`src/rtl/ahb_pkg.sv`:
```
// rtl/ahb_pkg.sv - shared AHB encodings, RV32I funct3 codes and arbiter state enum
package ahb_pkg;

  localparam logic [1:0] HTRANS_IDLE   = 2'b00;
  localparam logic [1:0] HTRANS_NONSEQ = 2'b10;

  localparam logic [2:0] HSIZE_BYTE = 3'b000;
  localparam logic [2:0] HSIZE_HALF = 3'b001;
  localparam logic [2:0] HSIZE_WORD = 3'b010;

  localparam logic [3:0] HPROT_FETCH = 4'b0000;
  localparam logic [3:0] HPROT_DATA  = 4'b0001;

  localparam logic [2:0] FN3_B  = 3'b000;
  localparam logic [2:0] FN3_H  = 3'b001;
  localparam logic [2:0] FN3_W  = 3'b010;
  localparam logic [2:0] FN3_BU = 3'b100;
  localparam logic [2:0] FN3_HU = 3'b101;

  typedef enum logic [1:0] {ST_IDLE, ST_ADDR, ST_DATA, ST_ERR} arb_state_e;

  function automatic logic [2:0] fn3_to_hsize(input logic [2:0] fn3);
    case (fn3)
      FN3_B, FN3_BU: return HSIZE_BYTE;
      FN3_H, FN3_HU: return HSIZE_HALF;
      default:       return HSIZE_WORD;
    endcase
  endfunction

  function automatic logic is_misaligned(input logic [2:0] size, input logic [1:0] alo);
    case (size)
      HSIZE_BYTE: return 1'b0;
      HSIZE_HALF: return alo[0];
      default:    return alo != 2'b00;
    endcase
  endfunction

endpackage

```
`src/rtl/ahb_port_arbiter_if.sv`:
```
// rtl/ahb_port_arbiter_if.sv - AHB-Lite master bus bundle driven by the port arbiter
interface ahb_port_arbiter_if;
  logic [31:0] haddr;
  logic [1:0]  htrans;
  logic        hwrite;
  logic [2:0]  hsize;
  logic [3:0]  hprot;
  logic [31:0] hwdata;
  logic [31:0] hrdata;
  logic        hready;
  logic        hresp;

  modport master (output haddr, htrans, hwrite, hsize, hprot, hwdata,
                  input  hrdata, hready, hresp);
  modport slave  (input  haddr, htrans, hwrite, hsize, hprot, hwdata,
                  output hrdata, hready, hresp);
endinterface

```
`src/rtl/ahb_load_align.sv`:
```
// rtl/ahb_load_align.sv - picks the load lane from the read word and sign/zero extends it
module ahb_load_align
  import ahb_pkg::*;
(
  input  logic [31:0] rdata,
  input  logic [2:0]  fn3,
  input  logic [1:0]  addr_lo,
  output logic [31:0] result
);

  logic [31:0] shifted;
  logic [7:0]  lane_b;
  logic [15:0] lane_h;

  assign shifted = rdata >> {addr_lo, 3'b000};
  assign lane_b  = shifted[7:0];
  assign lane_h  = addr_lo[1] ? rdata[31:16] : rdata[15:0];

  always_comb begin
    result = rdata;
    case (fn3)
      FN3_B:   result = {{24{lane_b[7]}}, lane_b};
      FN3_BU:  result = {24'b0, lane_b};
      FN3_H:   result = {{16{lane_h[15]}}, lane_h};
      FN3_HU:  result = {16'b0, lane_h};
      default: result = rdata;
    endcase
  end

endmodule

```
`src/rtl/ahb_port_arbiter.sv`:
```
// rtl/ahb_port_arbiter.sv - fetch/data port arbiter onto a single AHB-Lite master
module ahb_port_arbiter
  import ahb_pkg::*;
#(
  parameter logic [7:0] DATA_REGION = 8'hB0
) (
  input  logic        clk,
  input  logic        reset,
  input  logic        if_req,
  input  logic [31:0] if_addr,
  input  logic        d_req,
  input  logic        d_we,
  input  logic [31:0] d_addr,
  input  logic [31:0] d_wdata,
  input  logic [2:0]  d_fn3,
  output logic        rsp_valid,
  output logic        rsp_err,
  output logic        rsp_src,
  output logic [31:0] rsp_rdata,
  ahb_port_arbiter_if.master bus
);

  arb_state_e  state, state_n;
  logic [31:0] haddr_q, haddr_n, hwdata_q, hwdata_n;
  logic [1:0]  htrans_q, htrans_n;
  logic        hwrite_q, hwrite_n;
  logic [2:0]  hsize_q, hsize_n;
  logic [3:0]  hprot_q, hprot_n;
  logic        rsp_valid_n, rsp_err_n, rsp_src_n;
  logic [31:0] rsp_rdata_n;
  logic        owner, owner_n;
  logic [2:0]  cap_fn3, fn3_n;
  logic [1:0]  cap_alo, alo_n;
  logic [31:0] cap_wdata, wdata_n;
  logic [2:0]  sel_size;
  logic [1:0]  sel_alo;
  logic        sel_mis;
  logic [31:0] sel_wdata, load_data;
  logic        unused_addr_hi;

  assign unused_addr_hi = ^d_addr[31:24];

  assign sel_size  = d_req ? fn3_to_hsize(d_fn3) : HSIZE_WORD;
  assign sel_alo   = d_req ? d_addr[1:0] : if_addr[1:0];
  assign sel_mis   = is_misaligned(sel_size, sel_alo);
  assign sel_wdata = (sel_size == HSIZE_BYTE) ? {4{d_wdata[7:0]}} :
                     (sel_size == HSIZE_HALF) ? {2{d_wdata[15:0]}} : d_wdata;

  ahb_load_align u_align (
    .rdata   (bus.hrdata),
    .fn3     (cap_fn3),
    .addr_lo (cap_alo),
    .result  (load_data)
  );

  always_comb begin
    state_n     = state;
    haddr_n     = haddr_q;
    htrans_n    = htrans_q;
    hwrite_n    = hwrite_q;
    hsize_n     = hsize_q;
    hprot_n     = hprot_q;
    hwdata_n    = hwdata_q;
    rsp_valid_n = 1'b0;
    rsp_err_n   = 1'b0;
    rsp_src_n   = rsp_src;
    rsp_rdata_n = rsp_rdata;
    owner_n     = owner;
    fn3_n       = cap_fn3;
    alo_n       = cap_alo;
    wdata_n     = cap_wdata;
    case (state)
      // rsp_valid high marks the turnaround cycle, so requests are ignored then
      ST_IDLE: if (!rsp_valid && (d_req || if_req)) begin
        owner_n = d_req;
        if (sel_mis) begin
          rsp_valid_n = 1'b1;
          rsp_err_n   = 1'b1;
          rsp_src_n   = d_req;
          rsp_rdata_n = '0;
        end else begin
          state_n  = ST_ADDR;
          htrans_n = HTRANS_NONSEQ;
          haddr_n  = d_req ? {DATA_REGION, d_addr[23:0]} : if_addr;
          hwrite_n = d_req & d_we;
          hsize_n  = sel_size;
          hprot_n  = d_req ? HPROT_DATA : HPROT_FETCH;
          fn3_n    = d_req ? d_fn3 : FN3_W;
          alo_n    = sel_alo;
          wdata_n  = sel_wdata;
        end
      end
      ST_ADDR: if (bus.hready) begin
        state_n  = ST_DATA;
        htrans_n = HTRANS_IDLE;
        if (hwrite_q) hwdata_n = cap_wdata;
      end
      ST_DATA: if (bus.hready) begin
        state_n     = ST_IDLE;
        rsp_valid_n = 1'b1;
        rsp_err_n   = bus.hresp;
        rsp_src_n   = owner;
        rsp_rdata_n = bus.hresp ? '0 : load_data;
      end else if (bus.hresp) begin
        state_n = ST_ERR;
      end
      ST_ERR: if (bus.hready) begin
        state_n     = ST_IDLE;
        rsp_valid_n = 1'b1;
        rsp_err_n   = 1'b1;
        rsp_src_n   = owner;
        rsp_rdata_n = '0;
      end
      default: state_n = ST_IDLE;
    endcase
  end

  always_ff @(posedge clk) begin
    if (reset) begin
      state     <= ST_IDLE;
      haddr_q   <= '0;
      htrans_q  <= HTRANS_IDLE;
      hwrite_q  <= 1'b0;
      hsize_q   <= HSIZE_WORD;
      hprot_q   <= HPROT_FETCH;
      hwdata_q  <= '0;
      rsp_valid <= 1'b0;
      rsp_err   <= 1'b0;
      rsp_src   <= 1'b0;
      rsp_rdata <= '0;
      owner     <= 1'b0;
      cap_fn3   <= FN3_W;
      cap_alo   <= '0;
      cap_wdata <= '0;
    end else begin
      state     <= state_n;
      haddr_q   <= haddr_n;
      htrans_q  <= htrans_n;
      hwrite_q  <= hwrite_n;
      hsize_q   <= hsize_n;
      hprot_q   <= hprot_n;
      hwdata_q  <= hwdata_n;
      rsp_valid <= rsp_valid_n;
      rsp_err   <= rsp_err_n;
      rsp_src   <= rsp_src_n;
      rsp_rdata <= rsp_rdata_n;
      owner     <= owner_n;
      cap_fn3   <= fn3_n;
      cap_alo   <= alo_n;
      cap_wdata <= wdata_n;
    end
  end

  assign bus.haddr  = haddr_q;
  assign bus.htrans = htrans_q;
  assign bus.hwrite = hwrite_q;
  assign bus.hsize  = hsize_q;
  assign bus.hprot  = hprot_q;
  assign bus.hwdata = hwdata_q;

endmodule

```
`src/flat_wrapper.sv`:
```
// flat-port wrapper written by rule: the top's interface ports become plain ports
module ahb_port_arbiter_flat import ahb_pkg::*;
#(
  parameter logic [7:0] DATA_REGION = 8'hB0
)
  (clk, reset, if_req, if_addr, d_req, d_we, d_addr, d_wdata, d_fn3, rsp_valid, rsp_err, rsp_src, rsp_rdata, bus_haddr, bus_htrans, bus_hwrite, bus_hsize, bus_hprot, bus_hwdata, bus_hrdata, bus_hready, bus_hresp);
  ahb_port_arbiter_if bus_i ();
  input  logic clk;
  input  logic reset;
  input  logic if_req;
  input  logic [31:0] if_addr;
  input  logic d_req;
  input  logic d_we;
  input  logic [31:0] d_addr;
  input  logic [31:0] d_wdata;
  input  logic [2:0] d_fn3;
  output logic rsp_valid;
  output logic rsp_err;
  output logic rsp_src;
  output logic [31:0] rsp_rdata;
  output wire logic [$bits(bus_i.haddr)-1:0] bus_haddr;
  output wire logic [$bits(bus_i.htrans)-1:0] bus_htrans;
  output wire logic [$bits(bus_i.hwrite)-1:0] bus_hwrite;
  output wire logic [$bits(bus_i.hsize)-1:0] bus_hsize;
  output wire logic [$bits(bus_i.hprot)-1:0] bus_hprot;
  output wire logic [$bits(bus_i.hwdata)-1:0] bus_hwdata;
  input wire logic [$bits(bus_i.hrdata)-1:0] bus_hrdata;
  input wire logic [$bits(bus_i.hready)-1:0] bus_hready;
  input wire logic [$bits(bus_i.hresp)-1:0] bus_hresp;
  assign bus_haddr = bus_i.haddr;
  assign bus_htrans = bus_i.htrans;
  assign bus_hwrite = bus_i.hwrite;
  assign bus_hsize = bus_i.hsize;
  assign bus_hprot = bus_i.hprot;
  assign bus_hwdata = bus_i.hwdata;
  assign bus_i.hrdata = bus_hrdata;
  assign bus_i.hready = bus_hready;
  assign bus_i.hresp = bus_hresp;
  ahb_port_arbiter #(.DATA_REGION(DATA_REGION)) u_core (.clk(clk), .reset(reset), .if_req(if_req), .if_addr(if_addr), .d_req(d_req), .d_we(d_we), .d_addr(d_addr), .d_wdata(d_wdata), .d_fn3(d_fn3), .rsp_valid(rsp_valid), .rsp_err(rsp_err), .rsp_src(rsp_src), .rsp_rdata(rsp_rdata), .bus(bus_i));
endmodule
```
`config.mk`:
```
export PLATFORM = ihp-sg13g2
export DESIGN_NAME = ahb_port_arbiter_flat
export DESIGN_NICKNAME = d
export VERILOG_FILES = /design/src/rtl/ahb_pkg.sv /design/src/rtl/ahb_port_arbiter_if.sv /design/src/rtl/ahb_load_align.sv /design/src/rtl/ahb_port_arbiter.sv /design/src/flat_wrapper.sv
export SDC_FILE = /design/constraint.sdc
export NUM_CORES = 1
export LEC_CHECK = 0
export ABC_AREA = 1
export BUFFER_PORTS_ARGS = -buffer_cell sg13g2_buf_4
export CORE_MARGIN = 24
export CORE_UTILIZATION = 52
export DETAILED_ROUTE_END_ITERATION = 12
export PLACE_DENSITY_LB_ADDON = 0.2
export SYNTH_ARGS = -nofsm -noshare
export SYNTH_HDL_FRONTEND = slang
export SYNTH_SLANG_ARGS = --single-unit
```
`constraint.sdc`:
```
create_clock -name clk -period 1.6 [get_ports clk]
set_clock_uncertainty 0.05 [all_clocks]
set_input_delay 0.32 -clock clk [delete_from_list [all_inputs] [get_ports clk]]
set_output_delay 0.32 -clock clk [all_outputs]
set_load 0.01 [all_outputs]
```
==> results of run 1 <==
final timing paths:
path	from	end	slack (ns)	cells after the start
min reg2reg	u_core.cap_wdata[18]	u_core.cap_wdata[18]	0.24	2
max	u_core.cap_fn3[1]	bus_hsize[1]	0.09	4
min	reset	u_core.rsp_rdata[31]	0.07	2
max reg2reg	u_core.state[1]	u_core.bus.haddr[26]	0.14	9
where the power goes:
part / internal, uW / total (uW) / switching [uW]
sequential: 5370 / 5550 / 181
combinational: 860 / 1840 / 975
clock: 2980 / 4250 / 1270
kinds of logic after synthesis:
family	count (synthesis)	share of synthesized area [%]
AOI/OAI and AO/OA	308	21.9
and+or+nand+nor	256	15.5
buffers and inverters	150	9.44
DFF	141	53.0
other	2	0.111
what timing repair did:
action                                  CTS  global route
pin swaps                                 0             2
endpoints found under the setup margin    1            10
hold endpoints to repair                  0             0
setup buffers                             0             4
resized for setup                         2             1
sequential cells by signal, summed over array words and instances, names as in the netlist:
| name | cells |
|---|---|
| u_core.bus.haddr | 31 |
| u_core.bus.hprot | 1 |
| u_core.bus.hsize | 1 |
| u_core.bus.htrans | 1 |
| u_core.bus.hwdata | 32 |
| u_core.bus.hwrite | 1 |
| u_core.cap_alo | 1 |
| u_core.cap_fn3 | 3 |
| u_core.cap_wdata | 32 |
| u_core.owner | 1 |
| u_core.rsp_err | 1 |
| u_core.rsp_rdata | 32 |
| u_core.rsp_src | 1 |
| u_core.rsp_valid | 1 |
| u_core.state | 2 |
worst max-delay path, cell delays in order (launching register included):
cell and delay (ns):
dfrbpq_2 0.23, buf_2 0.14, buf_2 0.14, buf_1 0.15, buf_4 0.13
per-layer routing:
layer / up-vias / share of wire [%]
Metal2: 3250 / 52
Metal4: 2 / 3.5
Metal3: 173 / 44
Metal1: 3769 / -
Metal5: - / 0.16
cell usage in the layout, fill, tap and decap left out:
master    synthesis  final
buf_16            0     16
tielo             1      5
nand2_1         147    147
nor3_2            1      1
inv_4             2      2
nor2b_1          29     29
nand2_2           6      6
nand3_1          27     27
buf_4             8    236
nor2_2            3      3
nand2b_1          5      5
a21o_1            1      1
dfrbpq_2          0      1
inv_8             1      1
o21ai_1         113    113
nor3_1           10     10
tiehi             1    141
a221oi_1          7      7
a21oi_2           1      1
a22oi_1          12     12
inv_1            77     90
buf_1            44     79
nor2_1           28     28
dfrbpq_1        141    140
a21oi_1         174    174
buf_2             6     17
buf_8            12     42
layout make-up:
| type | instances | share of cell area, % |
|---|---|---|
| repair buffers | 341 | 22.7 |
| flip-flops and latches | 141 | 35.9 |
| tie cells | 146 | 5.50 |
| multi-input cells | 564 | 25.4 |
| inverters | 80 | 2.38 |
| clock buffers | 49 | 7.81 |
| clock inverters | 13 | 0.367 |
through the flow:
| step | cells | worst slack, ns | power, uW |
|---|---|---|---|
| 2_1_floorplan | 1001 | 0.253 | 6600 |
| 3_3_place_gp | 1268 | 0.0621 | 7340 |
| 3_5_place_dp | 1268 | 0.00787 | 7390 |
| 4_1_cts | 1330 | 0.0168 | 11700 |
| 5_1_grt | 1334 | 0.0105 | 12100 |
| 6_report | 1334 | 0.0862 | 11600 |
==> results_dict.tcl, run 1 <==
set metrics [dict create \
    clkLatencyLatePin_ns 0.37 \
    power_density_nw_per_um2 604 \
    clock.fmax_mhz 661 \
    fin_crit_sh_pct 94.6 \
    tap_cells 0 \
    tightest_slew_ns 0.311 \
    synth_cell_type_count 25 \
    ys_seq_area_share_pct 53.0 \
    wl_metal2_mm 17.3 \
    busiest_layer "Metal2" \
    clk_pin_slew_ns 0.03 \
    grt_pass1_vias 7328 \
    dr.pass1.iters 5 \
    track_usage_pct 10.5 \
    ant_nets 0 \
    gr-usage-metal4_pct 0.104 \
    yosys-top-cells-count "a21oi_1, nand2_1, dfrbpq_1" \
    cts-root-buf "buf_8" \
    hold_class "input port to register" \
    dp.final_hpwl_mm 27.3 \
    synth_top_flop_cell "dfrbpq_1" \
    min_period_ns 1.51 \
    grt_pass1_wl_mm 50.2 \
    worstSetupPathType "register to output pin" \
    synth_seq_cells 141 \
    die_w_um 206 \
    cts_made_buffers 49 \
    metal4WireLength_mm 1.16 \
    route.vias.total 7194 \
    fp.dieH_um 206 \
    fin_setup_tns_ns 0 \
    clockBufferDepth 3 \
    drt-total-wl_mm 33.4 \
    placementRows 41 \
    routed-wl-metal3_mm 14.9 \
    multiInputGateArea_um2 4890 \
    peakVddDrop_mv 7.82 \
    route.detailed.drc 0 \
    worst_setup_path_start_kind "register" \
    clkSinkCount 141 \
    utilization_pct 78.7 \
    violations "max-fanout violations" \
    drv_fanout 1 \
    synth_area_leaders "dfrbpq_1, a21oi_1, nand2_1" \
    drive_gt1_share_pct 24.4 \
    antenna_found_initial 0 \
    cts_hold_buf 0 \
    cts_tree "done" \
    core_region_area_um2 24500 \
    yosysMostFrequentCell "a21oi_1" \
    fillers 1036 \
    avgSynthCellArea_um2 15.2 \
    crit_fanout 8 \
    routedWlPerCell_um 25.1 \
    synth.cell_area_um2 13000 \
    gr-total-overflow 0 \
    setup_viol 0 \
    start_util_pct 53.3 \
    whs_ns 0.0652 \
    cts_htree_levels 5 \
    ys_warn_count 1 \
    dieArea_um2 42600 \
    cp.arrival_ns 1.14 \
    max_slew_margin_pct 87.6 \
    grt_max_degree 17 \
    grt_util_metal2_pct 26.3 \
    port_buffers 233 \
    diodes 0 \
    grtUsagemetal3_pct 16.8 \
    regArea_um2 6910 \
    area.growth.synth_to_final_pct 47.6 \
    yosys.area.top_type "dfrbpq_1" \
    synth_cells 857 \
    maxCapViolCount 0 \
    fin_nets 1461 \
    placed_cell_area_um2 17600 \
    io_pins 247 \
    cp.required_ns 1.23 \
    viasPerCell 5.39 \
    critPathCaptureType "output pin" \
    leakage_uw 0.490 \
    rsz0062_at_grt "no" \
    drv_slew 0 \
    status "finished, violations left" \
    gp_congestion 0.590 \
    hold_violations 0 \
    final_area_um2 19300 \
    yosysTopAreaCellShare_pct 53.0 \
    drt-initial-drc-count 408 \
]
Power figures use the tool's default switching activity.
==> run 2, diff against run 1 <==
--- a/config.mk
+++ b/config.mk
@@ -7,7 +7,7 @@
 export LEC_CHECK = 0
 export ABC_AREA = 1
 export BUFFER_PORTS_ARGS = -buffer_cell sg13g2_buf_4
-export CORE_MARGIN = 24
+export CORE_MARGIN = 17
 export CORE_UTILIZATION = 52
 export DETAILED_ROUTE_END_ITERATION = 12
 export PLACE_DENSITY_LB_ADDON = 0.2
==> run 2 against run 1 <==
  * The run still ends with max-fanout violations unresolved
  * Combinational power is 5% higher
  * First-iteration DRC count is 12% higher
  * Clock power hardly changed
  * Critical path type unchanged
  * Largest cell class unchanged
==> results_dict.tcl, run 2 (synthesis gave the netlist of run 1 again) <==
set metrics [dict create \
    status "finished, violations left" \
    violations "max-fanout violations" \
    crit_start "u_core.cap_fn3[1]" \
    cts_hold_buf 0 \
    min_from "d_we" \
    grt_pass1_wl_mm 48.9 \
    dieArea_um2 37000 \
    utilization_pct 79.5 \
    io_pins 247 \
    clock.fmax_mhz 664 \
    r2r-start "u_core.state[1]" \
    placed_cell_area_um2 17900 \
    start_util_pct 53.3 \
    fin_nets 1478 \
    cp.arrival_ns 1.14 \
    final_cell_mix "buf_4, a21oi_1, nand2_1" \
    r2r_slack_ns 0.13 \
    ctsResizeCount 0 \
    drt-total-wl_mm 32.2 \
    hold_class "input port to register" \
    setup_viol 0 \
    route.detailed.drc 0 \
    maxCapViolCount 0 \
    fin_setup_tns_ns 0 \
    die_w_um 192 \
    clockBufferDepth 3 \
    regArea_um2 6910 \
    cp.required_ns 1.23 \
    port_buffers 233 \
    fp.dieH_um 192 \
    cts_tree "done" \
    crit_fanout 7 \
    final_common_cell "buf_4" \
    min_period_ns 1.51 \
    gr-total-overflow 0 \
    worst_setup_path_start_kind "register" \
    placementRows 41 \
    clkPwrFrac_pct 36.3 \
    route.vias.total 7170 \
    pwr-share-comb_pct 16.5 \
    rsz0062_at_grt "yes" \
    clkSinkCount 141 \
    track_usage_pct 11.6 \
    drt-initial-drc-count 457 \
    core_region_area_um2 24500 \
    tap_cells 0 \
    grt_max_degree 17 \
    cts_made_buffers 49 \
    drv_slew 0 \
    drive_gt1_share_pct 24.4 \
    peakVddDrop_mv 11.1 \
    final_area_um2 19500 \
    place_ws_ns 0.0297 \
    critPathCaptureType "output pin" \
    p_int_uw 9290 \
    switchingPower_uw 2470 \
    area.growth.synth_to_final_pct 49.2 \
    viasPerCell 5.31 \
    p_seq_share_pct 47.2 \
    routedWlPerCell_um 23.8 \
    max_slew_margin_pct 86.4 \
    tightest_slew_ns 0.340 \
    clkLatencyLatePin_ns 0.37 \
    power_density_nw_per_um2 604 \
    grt_pass1_vias 7422 \
    gp_congestion 0.616 \
    leakage_uw 0.474 \
    ant_nets 0 \
    drv_fanout 1 \
    clk_pin_slew_ns 0.02 \
    cts_setup_buffers 0 \
    diodes 0 \
    fin_crit_sh_pct 94.2 \
    dr.pass1.iters 5 \
    worstSetupPathType "register to output pin" \
    p_sw_share_pct 21.0 \
    fillers 1059 \
    layout_setup_ws_ns 0.0935 \
    cts-root-buf "buf_8" \
    cts_htree_levels 5 \
    multiInputGateArea_um2 4900 \
    antenna_found_initial 0 \
    hold_violations 0 \
    dp.final_hpwl_mm 25.8 \
]
-- run 2: cell count changes in the layout (fill, tap and decap cells not counted), sizes merged --
cell | previous run | this run
buf | 390 | 407
-- run 2: final timing paths --
check	cells past startpoint	to
setup / recovery	4	bus_hsize[1]
hold / removal	3	u_core.bus.hwrite
setup reg to reg	9	u_core.bus.haddr[1]
hold reg to reg	2	u_core.bus.hwdata[4]
-- run 2: critical path: stages (launching register included) --
cell and delay [ns]:
dfrbpq_1 0.24, buf_1 0.15, buf_1 0.15, buf_2 0.14, buf_4 0.11
-- run 2: per-layer routing --
metal / wire length (um) / vias up / track usage (%)
Metal5: 0 / - / 0
Metal4: 1200 / 0 / 0.180
Metal3: 14000 / 172 / 18.4
Metal2: 17000 / 3204 / 28.9
Metal1: - / 3794 / -
-- run 2: cell type report --
type	count	share of cell area, %
clock buffer	49	7.73
clock inverter	13	0.364
tie	146	5.44
inverter	80	2.36
sequential	141	35.5
timing repair buffer	358	23.5
multi-input combinational	564	25.2
-- run 2: stage by stage --
stage / total power (uW) / cells / hold WS [ns]
after detailed placement: 7490 / 1289 / 0.231
after global placement: 7440 / 1287 / 0.227
after floorplan: 6600 / 1001 / 0.218
after CTS: 11800 / 1351 / 0.0790
final: 11800 / 1351 / 0.0981
after global routing: 12200 / 1351 / 0.0802
-- run 2: power by group through the flow --
stage | clock network, uW | logic [uW] | registers [uW]
final | 4270 | 1940 | 5550
after global routing | 4490 | 2130 | 5570
after CTS | 4300 | 1920 | 5540
after detailed placement | 0 | 1910 | 5580
after global placement | 0 | 1870 | 5570
after floorplan | 0 | 1030 | 5570
